File: config.mk
export PLATFORM = asap7
export DESIGN_NAME = iter_divider_flat
export DESIGN_NICKNAME = d
export VERILOG_FILES = /design/src/rtl/iter_divider_if.sv /design/src/rtl/iter_divider.sv /design/src/flat_wrapper.sv
export SDC_FILE = /design/constraint.sdc
export NUM_CORES = 1
export LEC_CHECK = 0
export ABC_AREA = 1
export BUFFER_PORTS_ARGS = -buffer_cell BUFx4_ASAP7_75t_R
export CORE_MARGIN = 1.2
export CORE_UTILIZATION = 25
export CORNER = TC
export DETAILED_ROUTE_END_ITERATION = 10
export PLACE_DENSITY = 0.45
export SLEW_MARGIN = 20
export SYNTH_ARGS = -nofsm -noshare
export SYNTH_HDL_FRONTEND = slang
export SYNTH_SLANG_ARGS = --single-unit
export TNS_END_PERCENT = 10
File: constraint.sdc
# times in ps, capacitances in fF
create_clock -name clk -period 302 [get_ports clk]
set_input_delay 30.2 -clock clk [delete_from_list [all_inputs] [get_ports clk]]
set_output_delay 30.2 -clock clk [all_outputs]
set_load 0.5 [all_outputs]
File: src/rtl/iter_divider_if.sv
// ============================================================================
//  iter_divider_if : request/response bundle for the iterative divider
//  Revision 1.0
// ============================================================================
`default_nettype none

interface iter_divider_if #(
  parameter int WORD_WIDTH = 8
);
  logic                  in_valid;
  logic                  in_ready;
  logic                  is_signed;
  logic [WORD_WIDTH-1:0] dividend;
  logic [WORD_WIDTH-1:0] divisor;
  logic                  out_valid;
  logic                  out_ready;
  logic [WORD_WIDTH-1:0] quot;
  logic [WORD_WIDTH-1:0] rem;
  logic                  div_by_zero;
  logic                  overflow;

  modport master (
    output in_valid, is_signed, dividend, divisor, out_ready,
    input  in_ready, out_valid, quot, rem, div_by_zero, overflow
  );

  modport slave (
    input  in_valid, is_signed, dividend, divisor, out_ready,
    output in_ready, out_valid, quot, rem, div_by_zero, overflow
  );
endinterface

`default_nettype wire

File: src/rtl/iter_divider.sv
// ============================================================================
//  iter_divider : fixed-latency restoring divider, signed/unsigned, with
//                 divide-by-zero and signed-overflow handling
//  Revision 1.0
// ============================================================================
`default_nettype none

module iter_divider #(
  parameter int WORD_WIDTH = 8,
  parameter int CNT_WIDTH  = $clog2(WORD_WIDTH + 1)
) (
  input  wire logic     clk,
  input  wire logic     reset,
  iter_divider_if.slave dif
);

  localparam logic [WORD_WIDTH-1:0] c_all_ones  = '1;
  localparam logic [WORD_WIDTH-1:0] c_most_neg  = {1'b1, {(WORD_WIDTH-1){1'b0}}};
  localparam logic [CNT_WIDTH-1:0]  c_last_step = CNT_WIDTH'(WORD_WIDTH - 1);

  typedef enum logic [2:0] {
    S_IDLE  = 3'd0,
    S_PREP  = 3'd1,
    S_CALC  = 3'd2,
    S_FIXUP = 3'd3,
    S_DONE  = 3'd4
  } state_t;

  state_t r_state;
  state_t w_state_nxt;

  logic [WORD_WIDTH-1:0] r_dvd;
  logic [WORD_WIDTH-1:0] r_dvs;
  logic                  r_sgn;
  logic [WORD_WIDTH-1:0] r_mag_s;
  logic [WORD_WIDTH-1:0] r_q;
  logic [WORD_WIDTH:0]   r_acc;
  logic [CNT_WIDTH-1:0]  r_cnt;
  logic                  r_q_neg;
  logic                  r_r_neg;
  logic                  r_dbz;
  logic                  r_ovf;
  logic [WORD_WIDTH-1:0] r_quot;
  logic [WORD_WIDTH-1:0] r_rem;

  logic                  w_dvd_neg;
  logic                  w_dvs_neg;
  logic [WORD_WIDTH-1:0] w_mag_d;
  logic [WORD_WIDTH-1:0] w_mag_s;
  logic [WORD_WIDTH+1:0] w_shift;
  logic [WORD_WIDTH+1:0] w_diff;
  logic                  w_fits;

  always_ff @(posedge clk) begin
    if (reset) begin
      r_state <= S_IDLE;
    end else begin
      r_state <= w_state_nxt;
    end
  end

  always_comb begin
    w_state_nxt = r_state;
    case (r_state)
      S_IDLE:  if (dif.in_valid) w_state_nxt = S_PREP;
      S_PREP:  w_state_nxt = S_CALC;
      S_CALC:  if (r_cnt == c_last_step) w_state_nxt = S_FIXUP;
      S_FIXUP: w_state_nxt = S_DONE;
      S_DONE:  if (dif.out_ready) w_state_nxt = S_IDLE;
      default: w_state_nxt = S_IDLE;
    endcase
  end

  // The partial remainder is kept one bit wider than the operands and the
  // shifted trial value one more, so the borrow of the trial subtraction is
  // an explicit bit even when an unsigned divisor has its MSB set.
  always_comb begin
    w_dvd_neg = r_sgn & r_dvd[WORD_WIDTH-1];
    w_dvs_neg = r_sgn & r_dvs[WORD_WIDTH-1];
    w_mag_d   = w_dvd_neg ? (~r_dvd + 1'b1) : r_dvd;
    w_mag_s   = w_dvs_neg ? (~r_dvs + 1'b1) : r_dvs;
    w_shift   = {r_acc, r_q[WORD_WIDTH-1]};
    w_diff    = w_shift - {2'b00, r_mag_s};
    w_fits    = ~w_diff[WORD_WIDTH+1];
  end

  always_ff @(posedge clk) begin
    if (reset) begin
      r_dvd   <= '0;
      r_dvs   <= '0;
      r_sgn   <= 1'b0;
      r_mag_s <= '0;
      r_q     <= '0;
      r_acc   <= '0;
      r_cnt   <= '0;
      r_q_neg <= 1'b0;
      r_r_neg <= 1'b0;
      r_dbz   <= 1'b0;
      r_ovf   <= 1'b0;
      r_quot  <= '0;
      r_rem   <= '0;
    end else begin
      case (r_state)
        S_IDLE: begin
          if (dif.in_valid) begin
            r_dvd <= dif.dividend;
            r_dvs <= dif.divisor;
            r_sgn <= dif.is_signed;
          end
        end
        S_PREP: begin
          r_q     <= w_mag_d;
          r_mag_s <= w_mag_s;
          r_acc   <= '0;
          r_cnt   <= '0;
          r_q_neg <= w_dvd_neg ^ w_dvs_neg;
          r_r_neg <= w_dvd_neg;
          r_dbz   <= (r_dvs == '0);
          r_ovf   <= r_sgn && (r_dvd == c_most_neg) && (r_dvs == c_all_ones);
        end
        S_CALC: begin
          r_acc <= w_fits ? w_diff[WORD_WIDTH:0] : w_shift[WORD_WIDTH:0];
          r_q   <= {r_q[WORD_WIDTH-2:0], w_fits};
          r_cnt <= r_cnt + 1'b1;
        end
        S_FIXUP: begin
          // Exceptions still ran the full iteration so latency never varies.
          if (r_dbz) begin
            r_quot <= c_all_ones;
            r_rem  <= r_dvd;
          end else if (r_ovf) begin
            r_quot <= r_dvd;
            r_rem  <= '0;
          end else begin
            r_quot <= r_q_neg ? (~r_q + 1'b1) : r_q;
            r_rem  <= r_r_neg ? (~r_acc[WORD_WIDTH-1:0] + 1'b1) : r_acc[WORD_WIDTH-1:0];
          end
        end
        default: begin
        end
      endcase
    end
  end

  assign dif.in_ready    = (r_state == S_IDLE);
  assign dif.out_valid   = (r_state == S_DONE);
  assign dif.quot        = r_quot;
  assign dif.rem         = r_rem;
  assign dif.div_by_zero = (r_state == S_DONE) & r_dbz;
  assign dif.overflow    = (r_state == S_DONE) & r_ovf;

endmodule

`default_nettype wire

File: src/flat_wrapper.sv
// flat-port wrapper written by rule: the top's interface ports become plain ports
module iter_divider_flat 
#(
  parameter int WORD_WIDTH = 8,
  parameter int CNT_WIDTH  = $clog2(WORD_WIDTH + 1)
)
  (clk, reset, dif_in_valid, dif_is_signed, dif_dividend, dif_divisor, dif_out_ready, dif_in_ready, dif_out_valid, dif_quot, dif_rem, dif_div_by_zero, dif_overflow);
  iter_divider_if #(.WORD_WIDTH(WORD_WIDTH)) dif_i ();
  input  wire logic clk;
  input  wire logic reset;
  input wire logic [$bits(dif_i.in_valid)-1:0] dif_in_valid;
  input wire logic [$bits(dif_i.is_signed)-1:0] dif_is_signed;
  input wire logic [$bits(dif_i.dividend)-1:0] dif_dividend;
  input wire logic [$bits(dif_i.divisor)-1:0] dif_divisor;
  input wire logic [$bits(dif_i.out_ready)-1:0] dif_out_ready;
  output wire logic [$bits(dif_i.in_ready)-1:0] dif_in_ready;
  output wire logic [$bits(dif_i.out_valid)-1:0] dif_out_valid;
  output wire logic [$bits(dif_i.quot)-1:0] dif_quot;
  output wire logic [$bits(dif_i.rem)-1:0] dif_rem;
  output wire logic [$bits(dif_i.div_by_zero)-1:0] dif_div_by_zero;
  output wire logic [$bits(dif_i.overflow)-1:0] dif_overflow;
  assign dif_i.in_valid = dif_in_valid;
  assign dif_i.is_signed = dif_is_signed;
  assign dif_i.dividend = dif_dividend;
  assign dif_i.divisor = dif_divisor;
  assign dif_i.out_ready = dif_out_ready;
  assign dif_in_ready = dif_i.in_ready;
  assign dif_out_valid = dif_i.out_valid;
  assign dif_quot = dif_i.quot;
  assign dif_rem = dif_i.rem;
  assign dif_div_by_zero = dif_i.div_by_zero;
  assign dif_overflow = dif_i.overflow;
  iter_divider #(.WORD_WIDTH(WORD_WIDTH), .CNT_WIDTH(CNT_WIDTH)) u_core (.clk(clk), .reset(reset), .dif(dif_i));
endmodule
Word-level counts from Yosys, hierarchy flattened. Index checks and enable logic that the tools add are counted.

Memories: 0. Bits in writable memories: 0. Memory bits (read-only): 0. Flip-flop bits (word level): 69. Input port bits: 21. Latch bits: 0.

Muxes and demuxes: 16. Bitwise logic cells: 10. Reductions and logical operators: 7. Magnitude comparators: 0. Multipliers: 0. $add $sub $neg: 6. Divide/modulo/power cells: 0. Shift operators: 0. Eq/ne operators: 10.

Operators by type and width (count): $mux 8 (8); $add 8x1->8 const B (4); $not 8->8 (4); $pmux 9 s2 (1); $eq 8x8->1 const B (2); $pmux 8 s2 (1); $pmux 3 s5 (1); $sub 10x8->10 (1); $mux 3 (3); $mux 9 (1); $logic_not 8->1 (1); $pmux 4 s2 (1); $eq 3x2->1 const B (2); $add 4x1->4 const B (1); $and 1x1->1 (4); $eq 4x3->1 const B (1); $ne 2x2->1 const B (2); $eq 3x1->1 const B (1); $eq 3x3->1 const B (1); $logic_not 3->1 (1); $reduce_and 3->1 (1); $logic_and 1x1->1 (2); $ne 2x1->1 const B (1); $reduce_and 2->1 (1); 3 further kinds (3).

Depth between registers and ports, before layout. Gate-level depths: netlist of run 1.

Word-level depth: 5. Depth in mapped cells: 13.

Worst setup path before layout of run 1. No wires, ideal clock.

Kind: register -> register. From: reg u_core.r_q[7]. To: reg u_core.r_acc[7]. Arrival: 306.7 ps. Setup time: 21.5 ps. Required time: 280.5 ps. Path slack: -26.1 ps. Stages on the path, launching flop included: 14. Period minus slack after synthesis: 328.1 ps. Cell sequence: DFFHQNx1 -> BUFx2 -> NAND2x1 -> INVx1 -> FAx1 -> INVx1 -> NOR2x1 -> OAI21x1 -> OAI21x1 -> NOR2x2 -> XOR2x2 -> NAND2x1 -> NAND2x1 -> AOI21x1.

Cells in the longest elaborated chain, start to end: 3.

Ends and longest elaborated chain: from (decl) (RTL line iter_divider.sv:36) `logic [WORD_WIDTH-1:0] r_q;`; from (signal assigned) (RTL line iter_divider.sv:112) `r_q <= w_mag_d;`; from (signal assigned) (RTL line iter_divider.sv:123) `r_q <= {r_q[WORD_WIDTH-2:0], w_fits};`; $sub 10x8->10 (RTL line iter_divider.sv:83) `w_diff = w_shift - {2'b00, r_mag_s};`; $mux 9 (RTL line iter_divider.sv:122) `r_acc <= w_fits ? w_diff[WORD_WIDTH:0] : w_shift[WORD_WIDTH:0];`; $pmux 9 s2 (RTL line iter_divider.sv:103) `case (r_state)`; to (signal assigned) (RTL line iter_divider.sv:122); to (decl) (RTL line iter_divider.sv:37) `logic [WORD_WIDTH:0] r_acc;`.

Every way passes these cells. A chain may end at the register's enable or synchronous reset.

Worst setup path after layout of run 1.
From: reg u_core.r_mag_s[0]. To: reg u_core.r_acc[2].

Cells in the longest elaborated chain, start to end: 3.

Ends and longest elaborated chain: from (decl) (RTL line iter_divider.sv:35) `logic [WORD_WIDTH-1:0] r_mag_s;`; from (signal assigned) (RTL line iter_divider.sv:113) `r_mag_s <= w_mag_s;`; $sub 10x8->10 (RTL line iter_divider.sv:83); $mux 9 (RTL line iter_divider.sv:122); $pmux 9 s2 (RTL line iter_divider.sv:103).

Every way passes these cells.

==> results of run 1 <==
cells by family (layout without fill, tap and decap cells):
kind of cell    Yosys count  count (layout)  share of synthesized area [%]
compound gates          212             212                           36.5
xor+xnor                 23              23                           5.68
fa+ha+maj                 1               1                          0.314
buf+inv                 109             190                           9.36
flops                    69              69                           31.0
simple gates            120             120                           17.2
synthesized netlist by cell type (5+ instances only):
library cell	n
AOI21x1	50
XOR2x2	15
DFFHQNx1	69
AND2x2	11
XNOR2x2	8
AO32x1	5
OA211x2	19
AO21x1	37
NOR2x1	19
OAI21x1	31
INVx1	72
OR3x1	8
AOI22x1	5
AND3x1	18
NAND2x1	48
AOI221x1	8
OA21x2	56
BUFx2	28
per-stage QoR:
| step | setup TNS, ps | utilization, % | cells | worst slack [ps] |
|---|---|---|---|---|
| 2_1_floorplan | -155 | - | 534 | -21.3 |
| 3_3_place_gp | -41.0 | 28.8 | 699 | -5.78 |
| 5_1_grt | -100 | 30.0 | 733 | -13.6 |
| 3_5_place_dp | -48.4 | 28.8 | 699 | -7.06 |
| 4_1_cts | -0.540 | 30.0 | 733 | -0.365 |
| 6_report | -12.0 | 30.0 | 733 | -2.93 |
sequential cells by signal (all words and copies together), names as in the netlist, 3 cells and up:
name             cells
u_core.r_state       3
u_core.r_q           8
u_core.r_mag_s       8
u_core.r_dvd         8
u_core.r_cnt         4
u_core.r_dvs         8
u_core.dif.rem       8
u_core.r_acc         9
u_core.dif.quot      8
power groups by stage:
stage                     clock, mW  sequential, mW  combinational [mW]
after global routing          0.201           0.374               0.556
after floorplan                   0           0.373               0.447
final                         0.187           0.370               0.526
after global placement            0           0.382               0.525
after CTS                     0.193           0.371               0.531
after detailed placement          0           0.382               0.526
per-layer routing:
metal | up-vias | wire, um | global-route usage [%]
M2 | 2553 | 671 | 13.0
M7 | - | 0 | 0
M5 | 0 | 34 | 1.61
M1 | 1952 | - | -
M6 | 0 | 0 | 0
M4 | 25 | 76 | 1.52
M3 | 142 | 640 | 9.36
worst paths after layout:
check / from / to / slack, ps
worst max-delay path: u_core.r_mag_s[0] / u_core.r_acc[2] / -3
worst min-delay path: reset / u_core.r_acc[7] / 4
worst max register to register: u_core.r_mag_s[0] / u_core.r_acc[2] / -3
worst min register to register: u_core.dif.quot[5] / u_core.dif.quot[5] / 62
layout make-up:
class / count / area [um^2] / area share [%]
Inverter: 75 / 3.35 / 4.38
Sequential cell: 69 / 20.1 / 26.3
Multi-Input combinational cell: 356 / 38.8 / 50.7
Tap cell: 118 / 3.44 / 4.49
Clock inverter: 4 / 0.365 / 0.476
Clock buffer: 12 / 1.31 / 1.71
Timing Repair Buffer: 99 / 9.23 / 12.0
critical path: cells and delay by family, from the launching register on:
| family | cells | cell delay [ps] |
|---|---|---|
| AND/OR/NAND/NOR | 3 | 55 |
| AO/OA/AOI/OAI | 5 | 86 |
| flip-flops | 1 | 60 |
| adder cells (fa/ha/maj) | 1 | 25 |
| buffers and inverters | 4 | 69 |
timing repair:
action | CTS | global route
endpoints found under the setup margin | 8 | 8
hold buffers | 17 | 0
endpoints found under the hold margin | 17 | 0
pin swaps | 4 | 0
setup buffers | 1 | 0
gates resized for setup | 1 | 0
==> flow_summary.toml, run 1 <==
[status]
outcome = "finished with violations"
violations = "negative setup slack"

[power_and_ir_drop]
p_comb_share_pct = 48.6
p_clk_share_pct = 17.3
total_power_mw = 1.08
switching_share_pct = 40.1
p_per_area_nw_per_um2 = 14100
internal_power_mw = 0.649
p_switching_mw = 0.434
p_leak_nw = 75.0
p_seq_share_pct = 34.2
vdd_ir_drop_max_uv = 3200

[synthesis]
synth_nets = 556
syn_area_um2 = 65.0
synthTopCellsByArea = "DFFHQNx1 (31%), AOI21x1 (9.0%), OA21x2 (8.8%)"
synth_top_area_share_pct = 31.0
async_reset_ff_share_pct = 0
ys_ff_latch = 69
yosysSeqAreaShare_pct = 31.0
synthCells = 534
synth_cell_types = 32
synth.avg_cell_area_um2 = 0.122
synth_top_cell_by_area = "DFFHQNx1"
synth-main-ff-cell = "DFFHQNx1"
ys.warnings.count = 1

[detailed_routing]
drt_drc_violations_left = 0
ant_nets = 0
drtPass1Iterations = 3
wl_mm = 1.42
vias = 4672
first_iter_violations = 92
viasPerCell = 6.37
wl_per_cell_um = 1.94

[flow_run]
cap_violations = 0

[layout]
layout_commonest_cell = "INVx1"
diodes = 0
syn_to_final_growth_pct = 18.0
mostFrequentLayoutCells = "INVx1 (70), DFFHQNx1 (69), OA21x2 (56)"
nFillCells = 1186
fin_nets = 632
stdcell_area_um2 = 76.6
drive_gt1_share_pct = 38.4

[sta]
hold_ws_ps = 3.64
period_minus_slack_ps = 305
clock_skew_ps = 5.35
max-slew-margin-rel_pct = 65.3
maxSlewViolCount = 0
setup_ws_ps = -2.93
worst_pin_slew_ps = 111
setup_viol = 7
fin_crit_sh_pct = 101
hold_violations = 0
rsz0062_at_grt = "yes"
clock.fmax_mhz = 3280

[floorplan]
rows = 59
initial_core_util_pct = 25.4
dieArea_um2 = 343
die_x_um = 18.5
coreArea_um2 = 255
die_h_um = 18.5
num_io_pins = 41

[worst_setup_path]
slowest_stage = "DFFHQNx1"
critPathLaunchType = "flop"
path_cells = "INVx2 -> NAND2x2 -> INVx2 -> FAx1 -> INVx1 -> NOR2x1 -> OAI21x1 -> OAI21x1 -> NOR3x1 -> INVx2 -> AOI21x1 -> OAI21x1 -> AOI21x1"
reg2reg_depth = 13
required_ps = 359
cp-end-kind = "flop"
slowest_delay_ps = 60
cp.arrival_ps = 362
crit_fanout = 7
worstSetupPathType = "reg2reg"

[min_path]
holdPathStages = 2
hold_class = "in2reg"

[clock_tree]
cts_max_level = 3
clk_pin_slew_ps = 23
numCtsBuffers = 9
clock_latency_ps = 65
tritoncts = "built"
clock_sinks = 69
cts_buffer_depth = 2
clock-root-buffer = "BUFx4"

[global_routing]
grt.overflow.total = 0
grt_pass1_vias = 4460
track_usage_pct = 5.20
grt_pass1_wl_mm = 2.29
grt_max_degree = 41

[placement]
routabilityCongestion = 0.555
portBuffers = 40
hpwl_mm = 1.13
postPlaceCellArea_um2 = 73.6
(Power assumes the default switching activity.)
==> run 2: changes to the inputs <==
--- a/config.mk
+++ b/config.mk
@@ -11,6 +11,7 @@
 export CORE_UTILIZATION = 25
 export CORNER = TC
 export DETAILED_ROUTE_END_ITERATION = 10
+export GPL_TIMING_DRIVEN = 0
 export PLACE_DENSITY = 0.45
 export SLEW_MARGIN = 20
 export SYNTH_ARGS = -nofsm -noshare
==> run 2 against run 1 <==
The run still ends with negative setup slack unresolved; global-route usage rose by 0.18 points; clock skew decreased by 1.4 ps; core utilization is 0.068 points lower; non-clock buffer count is 4 lower; final cell count fell by 0.68%; critical endpoint is now u_core.r_acc[6]; largest power group unchanged; highest routed layer unchanged.
==> flow_summary.toml, run 2 (synthesis gave the netlist of run 1 again) <==
[status]
outcome = "finished with violations"
violations = "negative setup slack"

[layout]
mostFrequentLayoutCells = "INVx1 (69), DFFHQNx1 (69), OA21x2 (56)"
diodes = 0
syn_to_final_growth_pct = 17.7
regMostFlops = "u_core.r_acc"
fin_util_pct = 29.9
drive_gt1_share_pct = 38.0
largest_reg_flops = 9
fin_nets = 628

[sta]
hold_violations = 0
fin_crit_sh_pct = 109
rsz0062_at_grt = "yes"
period_minus_slack_ps = 328
maxSlewViolCount = 0
clock.fmax_mhz = 3050
setup_viol = 9
clock_skew_ps = 3.90
fin_setup_tns_ps = -203
hold_ws_ps = 5.63
worst_pin_slew_ps = 75.1
max-slew-margin-rel_pct = 76.5
setup_ws_ps = -25.7

[global_routing]
grt.overflow.total = 0
grt_pass1_vias = 4296
grt_max_degree = 12
track_usage_pct = 5.39
grt_pass1_wl_mm = 2.30

[worst_setup_path]
critPathLaunchType = "flop"
cp.arrival_ps = 385
worstSetupPathType = "reg2reg"
reg2reg_slack_ps = -26
r2r_end = "u_core.r_acc[6]"
reg2reg_depth = 13
crit_fanout = 7
timing.rr.start = "u_core.r_mag_s[0]"
cp-end-kind = "flop"
required_ps = 359

[detailed_routing]
drtPass1Iterations = 4
ant_nets = 0
first_iter_violations = 108
wl_per_cell_um = 2.06
drt_drc_violations_left = 0
wl_mm = 1.50
viasPerCell = 6.55
vias = 4770

[clock_tree]
clock_latency_ps = 64
numCtsBuffers = 9
clock-root-buffer = "BUFx4"
clock_sinks = 69
cts_max_level = 3
tritoncts = "built"
clk_pin_slew_ps = 23
cts_buffer_depth = 2

[floorplan]
num_io_pins = 41
die_h_um = 18.5
die_x_um = 18.5
dieArea_um2 = 343
coreArea_um2 = 255
initial_core_util_pct = 25.4
rows = 59

[placement]
hpwl_mm = 1.21
portBuffers = 40
routabilityCongestion = 0.534

[min_path]
hold_path_end = "u_core.r_dvd[5]"
hold_class = "in2reg"
holdPathStages = 2
min_from = "dif_dividend[5]"

[flow_run]
cap_violations = 0

[power_and_ir_drop]
p_leak_nw = 73.9
p_per_area_nw_per_um2 = 14700
vdd_ir_drop_max_uv = 3620
==> run 2: changes by cell type in the layout (fill, tap and decap cells not counted) <==
cell	previous run	this run
BUFx3	38	7
BUFx4f	1	0
BUFx4	49	50
BUFx10	1	3
INVx5	1	0
INVx1	70	69
BUFx6f	4	5
BUFx2	18	43
BUFx24	0	1
INVx6	1	0
==> run 2: metrics by stage <==
stage / instance area, um^2 / setup WS [ps] / power [mW] / std cells
2_1_floorplan: 65.1 / -21.3 / 0.820 / 534
3_3_place_gp: 72.6 / -46.2 / 0.894 / 692
3_5_place_dp: 72.6 / -48.9 / 0.897 / 692
4_1_cts: 75.1 / -26.5 / 1.13 / 711
5_1_grt: 76.5 / -38.6 / 1.17 / 728
6_report: 76.5 / -25.7 / 1.13 / 728
==> run 2: critical path, cell delays in order, from the launching register on <==
cell and delay (ps):
DFFHQNx1 63, INVx2 14, NAND2x2 15, INVx2 9
FAx1 37, INVx1 21, NOR2x1 15, OAI21x1 12
OAI21x1 32, NOR3x1 32, INVx3 26, AOI21x1 15
OAI21x1 16, AOI21x1 11
==> run 2: worst max-delay path by stage <==
stage | startpoint | to | slack, ps | depth (start not counted)
final | u_core.r_mag_s[0] | u_core.r_acc[6] | -26 | 13
after global routing | u_core.r_mag_s[0] | u_core.r_acc[6] | -39 | 13
after CTS | u_core.r_mag_s[0] | u_core.r_acc[6] | -26 | 13
after detailed placement | u_core.r_mag_s[0] | u_core.r_acc[6] | -49 | 12
after global placement | u_core.r_mag_s[0] | u_core.r_acc[1] | -46 | 12
after floorplan | u_core.r_mag_s[0] | u_core.r_acc[7] | -21 | 13
==> run 2: routing by layer <==
layer / track usage (%) / vias up / wire, um
M1: - / 1943 / -
M2: 13.7 / 2622 / 716
M3: 9.75 / 180 / 667
M4: 1.50 / 25 / 82
M5: 1.42 / 0 / 33
M6: 0 / 0 / 0
M7: 0 / - / 0
==> run 2: repair_timing <==
action                     CTS  global route
pin swaps                    4             1
setup endpoints to repair   11            11
hold buffers                 0            16
setup buffers                4             1
cloned                       0             0
hold endpoints to repair     0            16
gates resized for setup      4             1
==> run 2: layout make-up <==
| type | instances | area (um^2) |
|---|---|---|
| Tap cell | 118 | 3.44 |
| Multi-Input combinational cell | 356 | 38.8 |
| Sequential cell | 69 | 20.1 |
| Fill cell | 1204 | 179 |
| Clock inverter | 1 | 0.0729 |
| Buffer | 34 | 2.84 |
| Inverter | 75 | 3.38 |
| Clock buffer | 14 | 2.04 |
| Timing Repair Buffer | 61 | 5.74 |
==> run 2: power breakdown <==
| part | total, mW | internal, mW | switching [mW] |
|---|---|---|---|
| logic | 0.527 | 0.231 | 0.296 |
| clock network | 0.231 | 0.132 | 0.0991 |
| registers | 0.367 | 0.329 | 0.0379 |
| total | 1.13 | 0.692 | 0.433 |
